[config.mk]
export PLATFORM = asap7
export DESIGN_NAME = uart_word_tx
export DESIGN_NICKNAME = d
export VERILOG_FILES = /design/src/rtl/uart_pkg.sv /design/src/rtl/uart_baud_tick.sv /design/src/rtl/uart_word_tx.sv
export SDC_FILE = /design/constraint.sdc
export NUM_CORES = 1
export LEC_CHECK = 0
export BUFFER_PORTS_ARGS = -buffer_cell BUFx4_ASAP7_75t_R
export CAP_MARGIN = 10
export CORE_MARGIN = 2
export CORE_UTILIZATION = 62
export CORNER = BC
export CTS_CLUSTER_SIZE = 14
export DETAILED_ROUTE_END_ITERATION = 6
export PLACE_DENSITY_LB_ADDON = 0.08
export SKIP_LAST_GASP = 1
export SYNTH_ARGS = -nofsm -noshare
export SYNTH_HDL_FRONTEND = slang
export SYNTH_SLANG_ARGS = --single-unit
[constraint.sdc]
# times in ps, capacitances in fF
create_clock -name clk -period 350 [get_ports clk]
set_clock_uncertainty 15 [all_clocks]
set_input_delay 70 -clock clk [delete_from_list [all_inputs] [get_ports clk]]
set_output_delay 70 -clock clk [all_outputs]
set_load 1 [all_outputs]
[src/rtl/uart_pkg.sv]
// Shared UART definitions for the transmit and receive paths.
// Holds the frame constants, the tx FSM state encodings and a helper
// that gives a safe index width for small counts.
package uart_pkg;

    localparam int UART_DATA_BITS = 8;

    // Line levels
    localparam logic UART_START_LEVEL = 1'b0;
    localparam logic UART_STOP_LEVEL  = 1'b1;
    localparam logic UART_IDLE_LEVEL  = 1'b1;

    // Transmit FSM state encodings
    typedef logic [2:0] tx_state_t;
    localparam tx_state_t ST_IDLE   = 3'd0;
    localparam tx_state_t ST_START  = 3'd1;
    localparam tx_state_t ST_DATA   = 3'd2;
    localparam tx_state_t ST_PARITY = 3'd3;
    localparam tx_state_t ST_STOP   = 3'd4;

    // Width of an index able to hold 0..n-1, never narrower than one bit
    function automatic int idx_width(input int n);
        return (n > 1) ? $clog2(n) : 1;
    endfunction

endpackage

[src/rtl/uart_baud_tick.sv]
// Bit-period timer for the UART transmitter.
// Counts 0..CLKS_PER_BIT-1 while enabled and flags the last cycle of each
// bit period with bit_end_o. clear_i holds the count at zero so the first
// bit after a clear is a full period long.
module uart_baud_tick
    import uart_pkg::*;
#(
    parameter int CLKS_PER_BIT = 15
) (
    input  logic clk,
    input  logic rst,
    input  logic clear_i,
    output logic bit_end_o
);

    localparam int CW = idx_width(CLKS_PER_BIT);
    localparam logic [CW-1:0] LAST_CNT = CW'(CLKS_PER_BIT - 1);

    logic [CW-1:0] cnt_q;
    logic [CW-1:0] cnt_d;

    // Next count: wrap at the bit boundary so every bit is exactly one period
    always_comb begin
        cnt_d = cnt_q;
        if (clear_i) begin
            cnt_d = '0;
        end else if (cnt_q == LAST_CNT) begin
            cnt_d = '0;
        end else begin
            cnt_d = cnt_q + CW'(1);
        end
    end

    // Count register
    always_ff @(posedge clk) begin
        if (rst) begin
            cnt_q <= '0;
        end else begin
            cnt_q <= cnt_d;
        end
    end

    assign bit_end_o = !clear_i && (cnt_q == LAST_CNT);

endmodule

[src/rtl/uart_word_tx.sv]
// Multi-byte UART transmitter.
// Accepts one DATA_BYTES-wide word per valid/ready handshake and sends it
// LSB byte first, each byte LSB bit first, as back-to-back serial frames.
// Build option: define UART_PARITY_EN to insert an even parity bit after
// the eight data bits (8E1); leave it undefined for plain 8N1 frames.
module uart_word_tx
    import uart_pkg::*;
#(
    parameter int CLKS_PER_BIT = 15,
    parameter int DATA_BYTES   = 4
) (
    input  logic                          clk,
    input  logic                          rst,
    input  logic [8*DATA_BYTES-1:0]       tx_data,
    input  logic                          tx_valid,
    output logic                          tx_ready,
    output logic                          txd,
    output logic                          tx_busy,
    output logic                          tx_done
);

    localparam int WORD_W = UART_DATA_BITS * DATA_BYTES;
    localparam int BIT_W  = idx_width(UART_DATA_BITS);
    localparam int BYTE_W = idx_width(DATA_BYTES);
    localparam logic [BIT_W-1:0]  LAST_BIT  = BIT_W'(UART_DATA_BITS - 1);
    localparam logic [BYTE_W-1:0] LAST_BYTE = BYTE_W'(DATA_BYTES - 1);

    tx_state_t         state_q,    state_d;
    logic [WORD_W-1:0] shift_q,    shift_d;
    logic [BIT_W-1:0]  bit_idx_q,  bit_idx_d;
    logic [BYTE_W-1:0] byte_idx_q, byte_idx_d;
    logic              txd_q,      txd_d;
    logic              ready_q,    ready_d;
    logic              busy_q,     busy_d;
    logic              done_q,     done_d;
`ifdef UART_PARITY_EN
    logic              parity_q,   parity_d;
`endif

    logic bit_end;
    logic accept;

    // The timer idles at zero so the start bit gets a full period
    uart_baud_tick #(
        .CLKS_PER_BIT (CLKS_PER_BIT)
    ) u_baud_tick (
        .clk       (clk),
        .rst       (rst),
        .clear_i   (state_q == ST_IDLE),
        .bit_end_o (bit_end)
    );

    // ready_q is only ever high in IDLE, so busy-time valids are ignored
    assign accept = ready_q && tx_valid;

    // Frame sequencing: next state and next value of every registered output
    always_comb begin
        state_d    = state_q;
        shift_d    = shift_q;
        bit_idx_d  = bit_idx_q;
        byte_idx_d = byte_idx_q;
        txd_d      = txd_q;
        ready_d    = ready_q;
        busy_d     = busy_q;
        done_d     = 1'b0;
`ifdef UART_PARITY_EN
        parity_d   = parity_q;
`endif
        case (state_q)
            ST_IDLE: begin
                txd_d   = UART_IDLE_LEVEL;
                ready_d = 1'b1;
                busy_d  = 1'b0;
                if (accept) begin
                    shift_d    = tx_data;
                    bit_idx_d  = '0;
                    byte_idx_d = '0;
                    txd_d      = UART_START_LEVEL;
                    ready_d    = 1'b0;
                    busy_d     = 1'b1;
                    state_d    = ST_START;
                end
            end
            ST_START: begin
                if (bit_end) begin
                    txd_d     = shift_q[0];
                    bit_idx_d = '0;
                    state_d   = ST_DATA;
`ifdef UART_PARITY_EN
                    parity_d  = ^shift_q[UART_DATA_BITS-1:0];
`endif
                end
            end
            ST_DATA: begin
                if (bit_end) begin
                    // Shifting once per bit leaves the next byte in [7:0]
                    shift_d = shift_q >> 1;
                    if (bit_idx_q == LAST_BIT) begin
                        bit_idx_d = '0;
`ifdef UART_PARITY_EN
                        txd_d     = parity_q;
                        state_d   = ST_PARITY;
`else
                        txd_d     = UART_STOP_LEVEL;
                        state_d   = ST_STOP;
`endif
                    end else begin
                        bit_idx_d = bit_idx_q + BIT_W'(1);
                        txd_d     = shift_q[1];
                    end
                end
            end
`ifdef UART_PARITY_EN
            ST_PARITY: begin
                if (bit_end) begin
                    txd_d   = UART_STOP_LEVEL;
                    state_d = ST_STOP;
                end
            end
`endif
            ST_STOP: begin
                if (bit_end) begin
                    if (byte_idx_q == LAST_BYTE) begin
                        byte_idx_d = '0;
                        txd_d      = UART_IDLE_LEVEL;
                        ready_d    = 1'b1;
                        busy_d     = 1'b0;
                        done_d     = 1'b1;
                        state_d    = ST_IDLE;
                    end else begin
                        // Next start bit follows the stop bit with no gap
                        byte_idx_d = byte_idx_q + BYTE_W'(1);
                        txd_d      = UART_START_LEVEL;
                        state_d    = ST_START;
                    end
                end
            end
            default: begin
                state_d    = ST_IDLE;
                bit_idx_d  = '0;
                byte_idx_d = '0;
                txd_d      = UART_IDLE_LEVEL;
                ready_d    = 1'b0;
                busy_d     = 1'b0;
            end
        endcase
    end

    // State and output registers; reset drops any word in flight
    always_ff @(posedge clk) begin
        if (rst) begin
            state_q    <= ST_IDLE;
            shift_q    <= '0;
            bit_idx_q  <= '0;
            byte_idx_q <= '0;
            txd_q      <= UART_IDLE_LEVEL;
            ready_q    <= 1'b0;
            busy_q     <= 1'b0;
            done_q     <= 1'b0;
`ifdef UART_PARITY_EN
            parity_q   <= 1'b0;
`endif
        end else begin
            state_q    <= state_d;
            shift_q    <= shift_d;
            bit_idx_q  <= bit_idx_d;
            byte_idx_q <= byte_idx_d;
            txd_q      <= txd_d;
            ready_q    <= ready_d;
            busy_q     <= busy_d;
            done_q     <= done_d;
`ifdef UART_PARITY_EN
            parity_q   <= parity_d;
`endif
        end
    end

    assign tx_ready = ready_q;
    assign txd      = txd_q;
    assign tx_busy  = busy_q;
    assign tx_done  = done_q;

endmodule

==> impl_metrics.env, run 1 <==
export IMPL_cp_start_kind="flip-flop"
export IMPL_postCtsHoldBufs=0
export IMPL_wire_per_inst_um=1.83
export IMPL_firstDrtPassIters=4
export IMPL_ys_types=34
export IMPL_final_util=0.708
export IMPL_setup_viol=0
export IMPL_maxSlewHeadroom=0.588
export IMPL_yosysTopAreaCell="DFFHQNx1"
export IMPL_min_to="shift_q[27]$_SDFFE_PP0P_"
export IMPL_grt_max_degree=42
export IMPL_tritoncts="built"
export IMPL_drt_iter0_drc=118
export IMPL_hold_class="reg2reg"
export IMPL_vdd_drop_max_mv=4.32
export IMPL_synth_async_reset_ratio=0
export IMPL_die_w_um=11.8
export IMPL_slowest_delay_ps=78
export IMPL_reg2reg_to="shift_q[7]$_SDFFE_PP0P_"
export IMPL_layout_drive_gt1_share=0.383
export IMPL_rsz0062_at_grt="false"
export IMPL_finalHoldViolations=0
export IMPL_syn_to_final_growth_pct=9.64
export IMPL_p_leak_nw=23.2
export IMPL_hold_start="shift_q[27]$_SDFFE_PP0P_"
export IMPL_cts_setup_buffers=0
export IMPL_crit_arrival_ps=303
export IMPL_nNetsFinal=316
export IMPL_period_minus_slack_ps=288
export IMPL_synth_area_top_cells="DFFHQNx1, AOI211x1, OA211x2"
export IMPL_start_util=0.645
export IMPL_slowest_stage="DFFHQNx1"
export IMPL_drt_total_wl_um=619
export IMPL_viasPerCell=7.13
export IMPL_clock_sinks=48
export IMPL_hold_slack_ps=25.7
export IMPL_r2r_start="state_q[2]$_SDFFE_PP0P_"
export IMPL_mostFrequentLayoutCell="DFFHQNx1"
export IMPL_m2_usage=0.129
export IMPL_worstSetupEndpointType="flip-flop"
export IMPL_drt_antenna_violating_nets=0
export IMPL_core_sq_um=58.4
export IMPL_hpwl_um=438
export IMPL_place_gp_congestion=0.525
export IMPL_max_cap_violations=0
export IMPL_cts_inserted_buffers=5
export IMPL_cts_resized=0
export IMPL_rows=28
export IMPL_worst_path_buf_inv=0
export IMPL_m4_usage=0.0179
export IMPL_top_usage_layer="M2"
export IMPL_yosys_most_used_dff="DFFHQNx1"
export IMPL_diodes=0
export IMPL_finalCritPeriodShare=0.824
export IMPL_reg2reg_slack_ps=62
export IMPL_synthCells=256
export IMPL_synth_area_sq_um=37.7
export IMPL_synthesis_nets=291
export IMPL_insertion_delay_ps=42
export IMPL_reg2regPathDepth=5
export IMPL_cp_max_fo=32
export IMPL_drv_slew=0
export IMPL_path_class="reg2reg"
export IMPL_finalSetupTns_ps=0
export IMPL_ys_warn_count=1
export IMPL_cts_reportedPaths_clkPinSlew_ps=31
export IMPL_num_vias=2409
export IMPL_layout_common_cells="DFFHQNx1, BUFx4, NAND2x1"
export IMPL_htree_levels=2
export IMPL_use_m3=0.0923
export IMPL_cts_root_buf="BUFx2"
export IMPL_crit_family="compound AO/OA/AOI/OAI gates"
export IMPL_max_slew_worst_pin_slew_ps=132
export IMPL_p_per_area_nw_per_um2=16700
export IMPL_path_cells="NAND2x2 > OR2x6 > OAI21x1 > OA211x2 > AOI211x1"
export IMPL_cts_buffer_depth=2
export IMPL_numPortBuffers=38
export IMPL_grt_pass1_vias=2231
export IMPL_drc=0
export IMPL_grt_usage=0.0539
export IMPL_dieArea_sq_um=139
export IMPL_required_ps=365
export IMPL_grt_pass1_wl_um=1010
export IMPL_grt_overflow_total=0
export IMPL_max_freq_ghz=3.47
export IMPL_io_pins=39
export IMPL_worstHoldPathCells=1
export IMPL_yosysSeqAreaShare=0.372
export IMPL_synth_top_area_frac=0.372
export IMPL_synth_seq_cells=48
export IMPL_postSynthAreaPerCell_sq_um=0.147
export IMPL_die_h_um=11.8
export IMPL_outcome="finished, final reports clean"
-- how the worst max path moves through the flow --
stage	from	end	depth (start not counted)
after global placement	state_q[2]$_SDFFE_PP0P_	shift_q[7]$_SDFFE_PP0P_	5
after floorplan	state_q[1]$_SDFFE_PP0P_	state_q[1]$_SDFFE_PP0P_	6
after CTS	state_q[2]$_SDFFE_PP0P_	shift_q[11]$_SDFFE_PP0P_	5
final	state_q[2]$_SDFFE_PP0P_	shift_q[7]$_SDFFE_PP0P_	5
after detailed placement	state_q[2]$_SDFFE_PP0P_	shift_q[11]$_SDFFE_PP0P_	5
after global routing	state_q[2]$_SDFFE_PP0P_	shift_q[11]$_SDFFE_PP0P_	5
-- registers in the layout (all words and copies together), names as in the netlist --
signal / flops
shift_q: 32
u_baud_tick.cnt_q: 4
bit_idx_q: 3
state_q: 3
byte_idx_q: 2
tx_busy: 1
tx_done: 1
tx_ready: 1
txd: 1
-- per-layer routing --
metal / wire (um) / vias up
M7: 0 / -
M6: 0 / 0
M5: 40 / 0
M4: 43 / 31
M3: 273 / 97
M2: 261 / 1300
M1: - / 981
-- cells by family (layout without fill, tap and decap cells) --
| family | count (synthesis) | after routing | share of synthesized area |
|---|---|---|---|
| simple gates | 71 | 71 | 0.182 |
| flops | 48 | 48 | 0.372 |
| xor+xnor | 3 | 3 | 0.0128 |
| compound gates | 96 | 96 | 0.342 |
| buf+inv | 38 | 64 | 0.0917 |
-- cell usage after synthesis, types with 3 or more instances --
cell type and instances:
DFFHQNx1 48, NAND2x1 34, OA211x2 33, AOI211x1 32, INVx1 17, OA21x2 11, BUFx2 8, BUFx6f 8
OR3x1 8, AND2x2 5, AO21x1 5, AOI21x1 5, OAI21x1 5, AND3x1 4, NOR2x1 4, AND4x1 3
BUFx12f 3
-- layout make-up --
type | instances | area, sq um
clock buffers | 7 | 0.671
clock inverters | 1 | 0.0729
fillers | 311 | 17.1
inverters | 17 | 0.744
multi-input cells | 170 | 20.2
flip-flops and latches | 48 | 14.0
well taps | 56 | 1.63
repair buffers | 39 | 3.97
-- stage by stage --
step,setup slack (ps),power [W],area (sq um),std cells
2_1_floorplan,147,0.000580,37.7,256
3_3_place_gp,77.5,0.000586,40.6,330
3_5_place_dp,73.6,0.000587,40.6,330
4_1_cts,65.8,0.000691,41.3,338
5_1_grt,52.8,0.000711,41.3,338
6_report,61.6,0.000690,41.3,338
-- worst reg2reg max path, delay by kind of cell (launching register included) --
kind / cells / stage delay [ps]
and+or+nand+nor: 2 / 63
DFF: 1 / 78
AOI/OAI and AO/OA: 3 / 120
-- report_power, final --
part           leakage [nW]  total (W)  internal (W)  switching, W
logic                  14.8   0.000260      0.000126      0.000134
registers              7.81   0.000319      0.000281     0.0000377
clock network         0.538   0.000110     0.0000442     0.0000660
(Power assumes the default switching activity.)
==> run 2: changes to the inputs <==
--- a/config.mk
+++ b/config.mk
@@ -5,10 +5,11 @@
 export SDC_FILE = /design/constraint.sdc
 export NUM_CORES = 1
 export LEC_CHECK = 0
+export ABC_AREA = 1
 export BUFFER_PORTS_ARGS = -buffer_cell BUFx4_ASAP7_75t_R
 export CAP_MARGIN = 10
 export CORE_MARGIN = 2
-export CORE_UTILIZATION = 62
+export CORE_UTILIZATION = 53
 export CORNER = BC
 export CTS_CLUSTER_SIZE = 14
 export DETAILED_ROUTE_END_ITERATION = 6
==> constraint.sdc (replaced) <==
# times in ps, capacitances in fF
create_clock -name clk -period 260 [get_ports clk]
set_clock_uncertainty 15 [all_clocks]
set_input_delay 52 -clock clk [delete_from_list [all_inputs] [get_ports clk]]
set_output_delay 52 -clock clk [all_outputs]
set_load 1 [all_outputs]
==> impl_metrics.env, run 2 <==
export IMPL_cp_max_fo=32
export IMPL_placed_area_sq_um=45.8
export IMPL_wire_per_inst_um=1.48
export IMPL_path_class="reg2reg"
export IMPL_synth_top_area_frac=0.340
export IMPL_htree_levels=2
export IMPL_setup_ws_ps=28.4
export IMPL_finalSetupTns_ps=0
export IMPL_dieArea_sq_um=164
export IMPL_largest_reg_flops=32
export IMPL_grt_pass1_vias=2504
export IMPL_p_per_area_nw_per_um2=22100
export IMPL_cts_buffer_depth=2
export IMPL_grt_usage=0.0500
export IMPL_path_cells="INVx2 > NOR2x1 > NAND2x1 > NAND2x2 > BUFx6f > OAI21x1 > AOI21x1"
export IMPL_drt_total_wl_um=629
export IMPL_hpwl_um=495
export IMPL_cts_resized=0
export IMPL_die_w_um=12.8
export IMPL_period_minus_slack_ps=232
export IMPL_power_w=0.00102
export IMPL_maxSlewHeadroom=0.759
export IMPL_finalCritPeriodShare=0.891
export IMPL_die_h_um=12.8
export IMPL_firstDrtPassIters=3
export IMPL_io_pins=39
export IMPL_synthCells=332
export IMPL_drt_antenna_violating_nets=0
export IMPL_synth_area_top_cells="DFFHQNx1, AOI21x1, OAI21x1"
export IMPL_layout_drive_gt1_share=0.301
export IMPL_nNetsFinal=398
export IMPL_cp_start_kind="flip-flop"
export IMPL_viasPerCell=6.06
export IMPL_dp_slack_ps=33.0
export IMPL_synth_xor_area_frac=0.00780
export IMPL_num_vias=2580
export IMPL_synthAdderAreaFrac=0.00319
export IMPL_drc=0
export IMPL_setup_viol=0
export IMPL_worstSetupEndpointType="flip-flop"
export IMPL_grt_max_degree=40
export IMPL_placed_cells=420
export IMPL_finalInstanceArea_sq_um=46.3
export IMPL_max_cap_violations=0
export IMPL_rows=32
export IMPL_synth_compound_area_frac=0.324
export IMPL_hold_class="in2reg"
export IMPL_diodes=0
export IMPL_mostFrequentLayoutCell="NAND2x1"
export IMPL_slowest_stage="DFFHQNx1"
export IMPL_cts_reportedPaths_clkPinSlew_ps=29
export IMPL_p_leak_nw=27.3
export IMPL_finalHoldViolations=0
export IMPL_max_slew_worst_pin_slew_ps=77.0
export IMPL_postCtsHoldBufs=0
export IMPL_synth_seq_cells=48
export IMPL_ys_warn_count=1
export IMPL_grt_overflow_total=0
export IMPL_yosys_most_used_dff="DFFHQNx1"
export IMPL_synth_comb_area_leader="compound AO/OA/AOI/OAI gates"
export IMPL_synth_area_sq_um=41.1
export IMPL_yosysTopAreaCell="DFFHQNx1"
export IMPL_rsz0062_at_grt="false"
export IMPL_yosysSeqAreaShare=0.340
export IMPL_cts_setup_buffers=0
export IMPL_synth_commonest_cells="NAND2x1, DFFHQNx1, INVx1"
export IMPL_core_sq_um=75.6
export IMPL_ys_types=23
export IMPL_max_freq_ghz=4.32
export IMPL_yosysMostFrequentCell="NAND2x1"
export IMPL_postSynthAreaPerCell_sq_um=0.124
export IMPL_place_gp_congestion=0.533
export IMPL_required_ps=276
export IMPL_start_util=0.544
export IMPL_syn_to_final_growth_pct=12.5
export IMPL_crit_arrival_ps=248
export IMPL_drv_slew=0
export IMPL_synth_simple_gate_area_frac=0.214
export IMPL_largest_register="shift_q"
export IMPL_drt_iter0_drc=44
export IMPL_reg_top3="shift_q: 32 flops, u_baud_tick.cnt_q: 4 flops"
export IMPL_cts_inserted_buffers=5
export IMPL_grt_pass1_wl_um=1110
export IMPL_tritoncts="built"
export IMPL_synth_async_reset_ratio=0
export IMPL_cts_root_buf="BUFx2"
export IMPL_layout_common_cells="NAND2x1, DFFHQNx1, INVx1"
export IMPL_vdd_drop_max_mv=5.24
export IMPL_slowest_delay_ps=69
export IMPL_synthesis_nets=367
export IMPL_insertion_delay_ps=41
export IMPL_stdcell_count=426
export IMPL_numPortBuffers=38
export IMPL_outcome="finished, final reports clean"
export IMPL_clock_sinks=48
-- run 2: layout make-up --
class                           instances  area, sq um
Fill cell                             442         29.3
Multi-Input combinational cell        210         22.7
Sequential cell                        48         14.0
Timing Repair Buffer                   46         4.87
Inverter                               52         2.38
Tap cell                               64         1.87
Clock buffer                            5        0.365
Clock inverter                          1       0.0729
-- run 2: final timing paths --
check | start | endpoint | slack, ps | cells after the start
worst max register to register | state_q[0]$_SDFFE_PP0P_ | shift_q[5]$_SDFFE_PP0P_ | 28 | 7
worst max-delay path | state_q[0]$_SDFFE_PP0P_ | shift_q[5]$_SDFFE_PP0P_ | 28 | 7
worst min-delay path | rst | state_q[0]$_SDFFE_PP0P_ | 10 | 2
worst min register to register | tx_ready$_SDFFE_PP0P_ | tx_ready$_SDFFE_PP0P_ | 25 | 1
-- run 2: power by group --
group          internal, W  total [W]  switching (W)
clock network    0.0000286   0.000114      0.0000855
logic             0.000180   0.000477       0.000297
registers         0.000387   0.000431      0.0000441
total             0.000596    0.00102       0.000427
-- run 2: metal layers --
metal / routed length, um / part of all wire / global-route usage / vias up
M4: 36 / 0.057 / 0.0150 / 29
M5: 29 / 0.046 / 0.0203 / 0
M7: 0 / 0 / 0 / -
M2: 279 / 0.44 / 0.119 / 1359
M1: - / - / - / 1115
M3: 284 / 0.45 / 0.0905 / 77
M6: 0 / 0 / 0 / 0
-- run 2: stage by stage --
step | util | hold slack, ps
2_1_floorplan | - | 22.5
3_3_place_gp | 0.606 | 23.8
3_5_place_dp | 0.606 | 23.9
4_1_cts | 0.612 | 9.23
5_1_grt | 0.612 | 7.54
6_report | 0.612 | 9.84
-- run 2: cell families after synthesis --
logic type / after synthesis
xor gates and xnor gates: 2
AOI/OAI and AO/OA: 119
adders and majority gates: 1
buffers and inverters: 74
and+or+nand+nor: 88
DFF: 48
-- run 2: worst max-delay path, delay by kind of cell (launching register included) --
kind | cells | cell delay [ps]
AO/OA/AOI/OAI | 2 | 23
buffers and inverters | 2 | 50
flip-flops | 1 | 69
AND/OR/NAND/NOR | 3 | 55
==> run 3: changes to the inputs <==
--- a/config.mk
+++ b/config.mk
@@ -6,9 +6,9 @@
 export NUM_CORES = 1
 export LEC_CHECK = 0
 export ABC_AREA = 1
-export BUFFER_PORTS_ARGS = -buffer_cell BUFx4_ASAP7_75t_R
+export BUFFER_PORTS_ARGS = -buffer_cell BUFx2_ASAP7_75t_R
 export CAP_MARGIN = 10
-export CORE_MARGIN = 2
+export CORE_MARGIN = 2.5
 export CORE_UTILIZATION = 53
 export CORNER = BC
 export CTS_CLUSTER_SIZE = 14
==> impl_metrics.env, run 3 (synthesis results as in run 2) <==
export IMPL_grt_pass1_vias=2459
export IMPL_cts_inserted_buffers=5
export IMPL_n_fill_cell=440
export IMPL_wl_m3_um=309
export IMPL_finalCritPeriodShare=0.849
export IMPL_firstDrtPassIters=2
export IMPL_p_per_area_nw_per_um2=23100
export IMPL_cts_resized=0
export IMPL_period_minus_slack_ps=221
export IMPL_p_switching_w=0.000431
export IMPL_setup_viol=0
export IMPL_crit_arrival_ps=237
export IMPL_core_sq_um=73.2
export IMPL_grt_overflow_total=0
export IMPL_max_freq_ghz=4.53
export IMPL_insertion_delay_ps=40
export IMPL_crit_family="simple AND/OR/NAND/NOR gates"
export IMPL_required_ps=276
export IMPL_finalHoldViolations=0
export IMPL_drc=0
export IMPL_slowest_delay_ps=53
export IMPL_worstSetupEndpointType="flip-flop"
export IMPL_cts_reportedPaths_clkPinSlew_ps=31
export IMPL_path_class="reg2reg"
export IMPL_drt_antenna_violating_nets=0
export IMPL_hold_class="in2reg"
export IMPL_wl_m2_um=266
export IMPL_viasPerCell=5.89
export IMPL_layout_drive_gt1_share=0.314
export IMPL_nNetsFinal=404
export IMPL_wire_per_inst_um=1.49
export IMPL_worst_path_buf_inv=3
export IMPL_power_w=0.00106
export IMPL_comb_power_share=0.468
export IMPL_mostFrequentLayoutCell="NAND2x1"
export IMPL_drt_iter0_drc=49
export IMPL_die_w_um=13.8
export IMPL_rows=31
export IMPL_dieArea_sq_um=191
export IMPL_final_util=0.629
export IMPL_largest_register="shift_q"
export IMPL_numPortBuffers=38
export IMPL_syn_to_final_growth_pct=11.9
export IMPL_diodes=0
export IMPL_cts_setup_buffers=0
export IMPL_drv_slew=0
export IMPL_tritoncts="built"
export IMPL_grt_usage=0.0427
export IMPL_crit_top_cell="NAND2x2"
export IMPL_outcome="finished, final reports clean"
export IMPL_cp_start_kind="flip-flop"
export IMPL_drt_total_wl_um=641
export IMPL_reg_top3="shift_q: 32 flops, u_baud_tick.cnt_q: 4 flops"
export IMPL_max_slew_worst_pin_slew_ps=94.7
export IMPL_hold_slack_ps=8.64
export IMPL_io_pins=39
export IMPL_layout_common_cells="NAND2x1, DFFHQNx1, INVx1"
export IMPL_cp_max_fo=16
export IMPL_clock_sinks=48
export IMPL_p_leak_nw=27.0
export IMPL_place_gp_congestion=0.508
export IMPL_vdd_drop_max_mv=5.43
export IMPL_cts_buffer_depth=2
export IMPL_rsz0062_at_grt="false"
export IMPL_p_int_w=0.000632
export IMPL_path_cells="INVx2 > NOR2x1 > NAND2x2 > INVx2 > NAND2x2 > NAND2x2 > BUFx6f > OAI21x1 > AOI21x1"
export IMPL_die_h_um=13.8
export IMPL_maxSlewHeadroom=0.704
export IMPL_slowest_stage="DFFHQNx1"
export IMPL_hpwl_um=521
export IMPL_cts_root_buf="BUFx2"
export IMPL_grt_pass1_wl_um=1110
export IMPL_clockPowerShare=0.134
export IMPL_postCtsHoldBufs=0
export IMPL_num_vias=2538
export IMPL_grt_max_degree=50
export IMPL_finalSetupTns_ps=0
export IMPL_route_m4_wl_um=36
export IMPL_p_seq_frac=0.398
export IMPL_start_util=0.562
export IMPL_max_cap_violations=0
export IMPL_largest_reg_flops=32
export IMPL_power_switching_share=0.406
export IMPL_htree_levels=2
-- run 3: power groups by stage --
| stage | registers (W) | clock network (W) | logic (W) |
|---|---|---|---|
| final | 0.000424 | 0.000142 | 0.000498 |
| after detailed placement | 0.000437 | 0 | 0.000501 |
| after CTS | 0.000424 | 0.000146 | 0.000502 |
| after global placement | 0.000436 | 0 | 0.000499 |
| after floorplan | 0.000430 | 0 | 0.000448 |
| after global routing | 0.000428 | 0.000153 | 0.000526 |
-- run 3: worst paths after layout --
kind | start | end | cells after the start | slack (ps)
setup / recovery | u_baud_tick.cnt_q[0]$_SDFF_PP0_ | shift_q[6]$_SDFFE_PP0P_ | 9 | 39
hold / removal | tx_data[31] | shift_q[31]$_SDFFE_PP0P_ | 3 | 9
setup reg to reg | u_baud_tick.cnt_q[0]$_SDFF_PP0_ | shift_q[6]$_SDFFE_PP0P_ | 9 | 39
hold reg to reg | tx_ready$_SDFFE_PP0P_ | tx_ready$_SDFFE_PP0P_ | 1 | 25
-- run 3: metrics by stage --
| stage | std cells | worst slack, ps | area, sq um |
|---|---|---|---|
| after floorplan | 332 | 62.9 | 41.1 |
| after global placement | 424 | 39.0 | 45.4 |
| after detailed placement | 424 | 36.9 | 45.4 |
| after CTS | 431 | 38.5 | 46.0 |
| after global routing | 431 | 25.5 | 46.0 |
| final | 431 | 39.2 | 46.0 |
-- run 3: layout make-up --
type,count,area (sq um),share of cell area
multi-input combinational,210,22.7,0.494
sequential,48,14.0,0.304
timing repair buffer,52,4.46,0.0969
inverter,52,2.38,0.0516
tap,62,1.81,0.0393
clock buffer,7,0.671,0.0146
-- run 3: tightest hold or removal path, delay by kind of cell --
family	cells	cell delay [ps]
AO/OA/AOI/OAI	1	7
buffers and inverters	1	11
AND/OR/NAND/NOR	1	8
-- run 3: metal layers --
| layer | vias up | track usage | part of all wire |
|---|---|---|---|
| M3 | 63 | 0.0823 | 0.48 |
| M4 | 25 | 0.0149 | 0.056 |
| M6 | 0 | 0 | 0 |
| M2 | 1322 | 0.0955 | 0.41 |
| M7 | - | 0 | 0 |
| M1 | 1128 | - | - |
| M5 | 0 | 0.0148 | 0.045 |
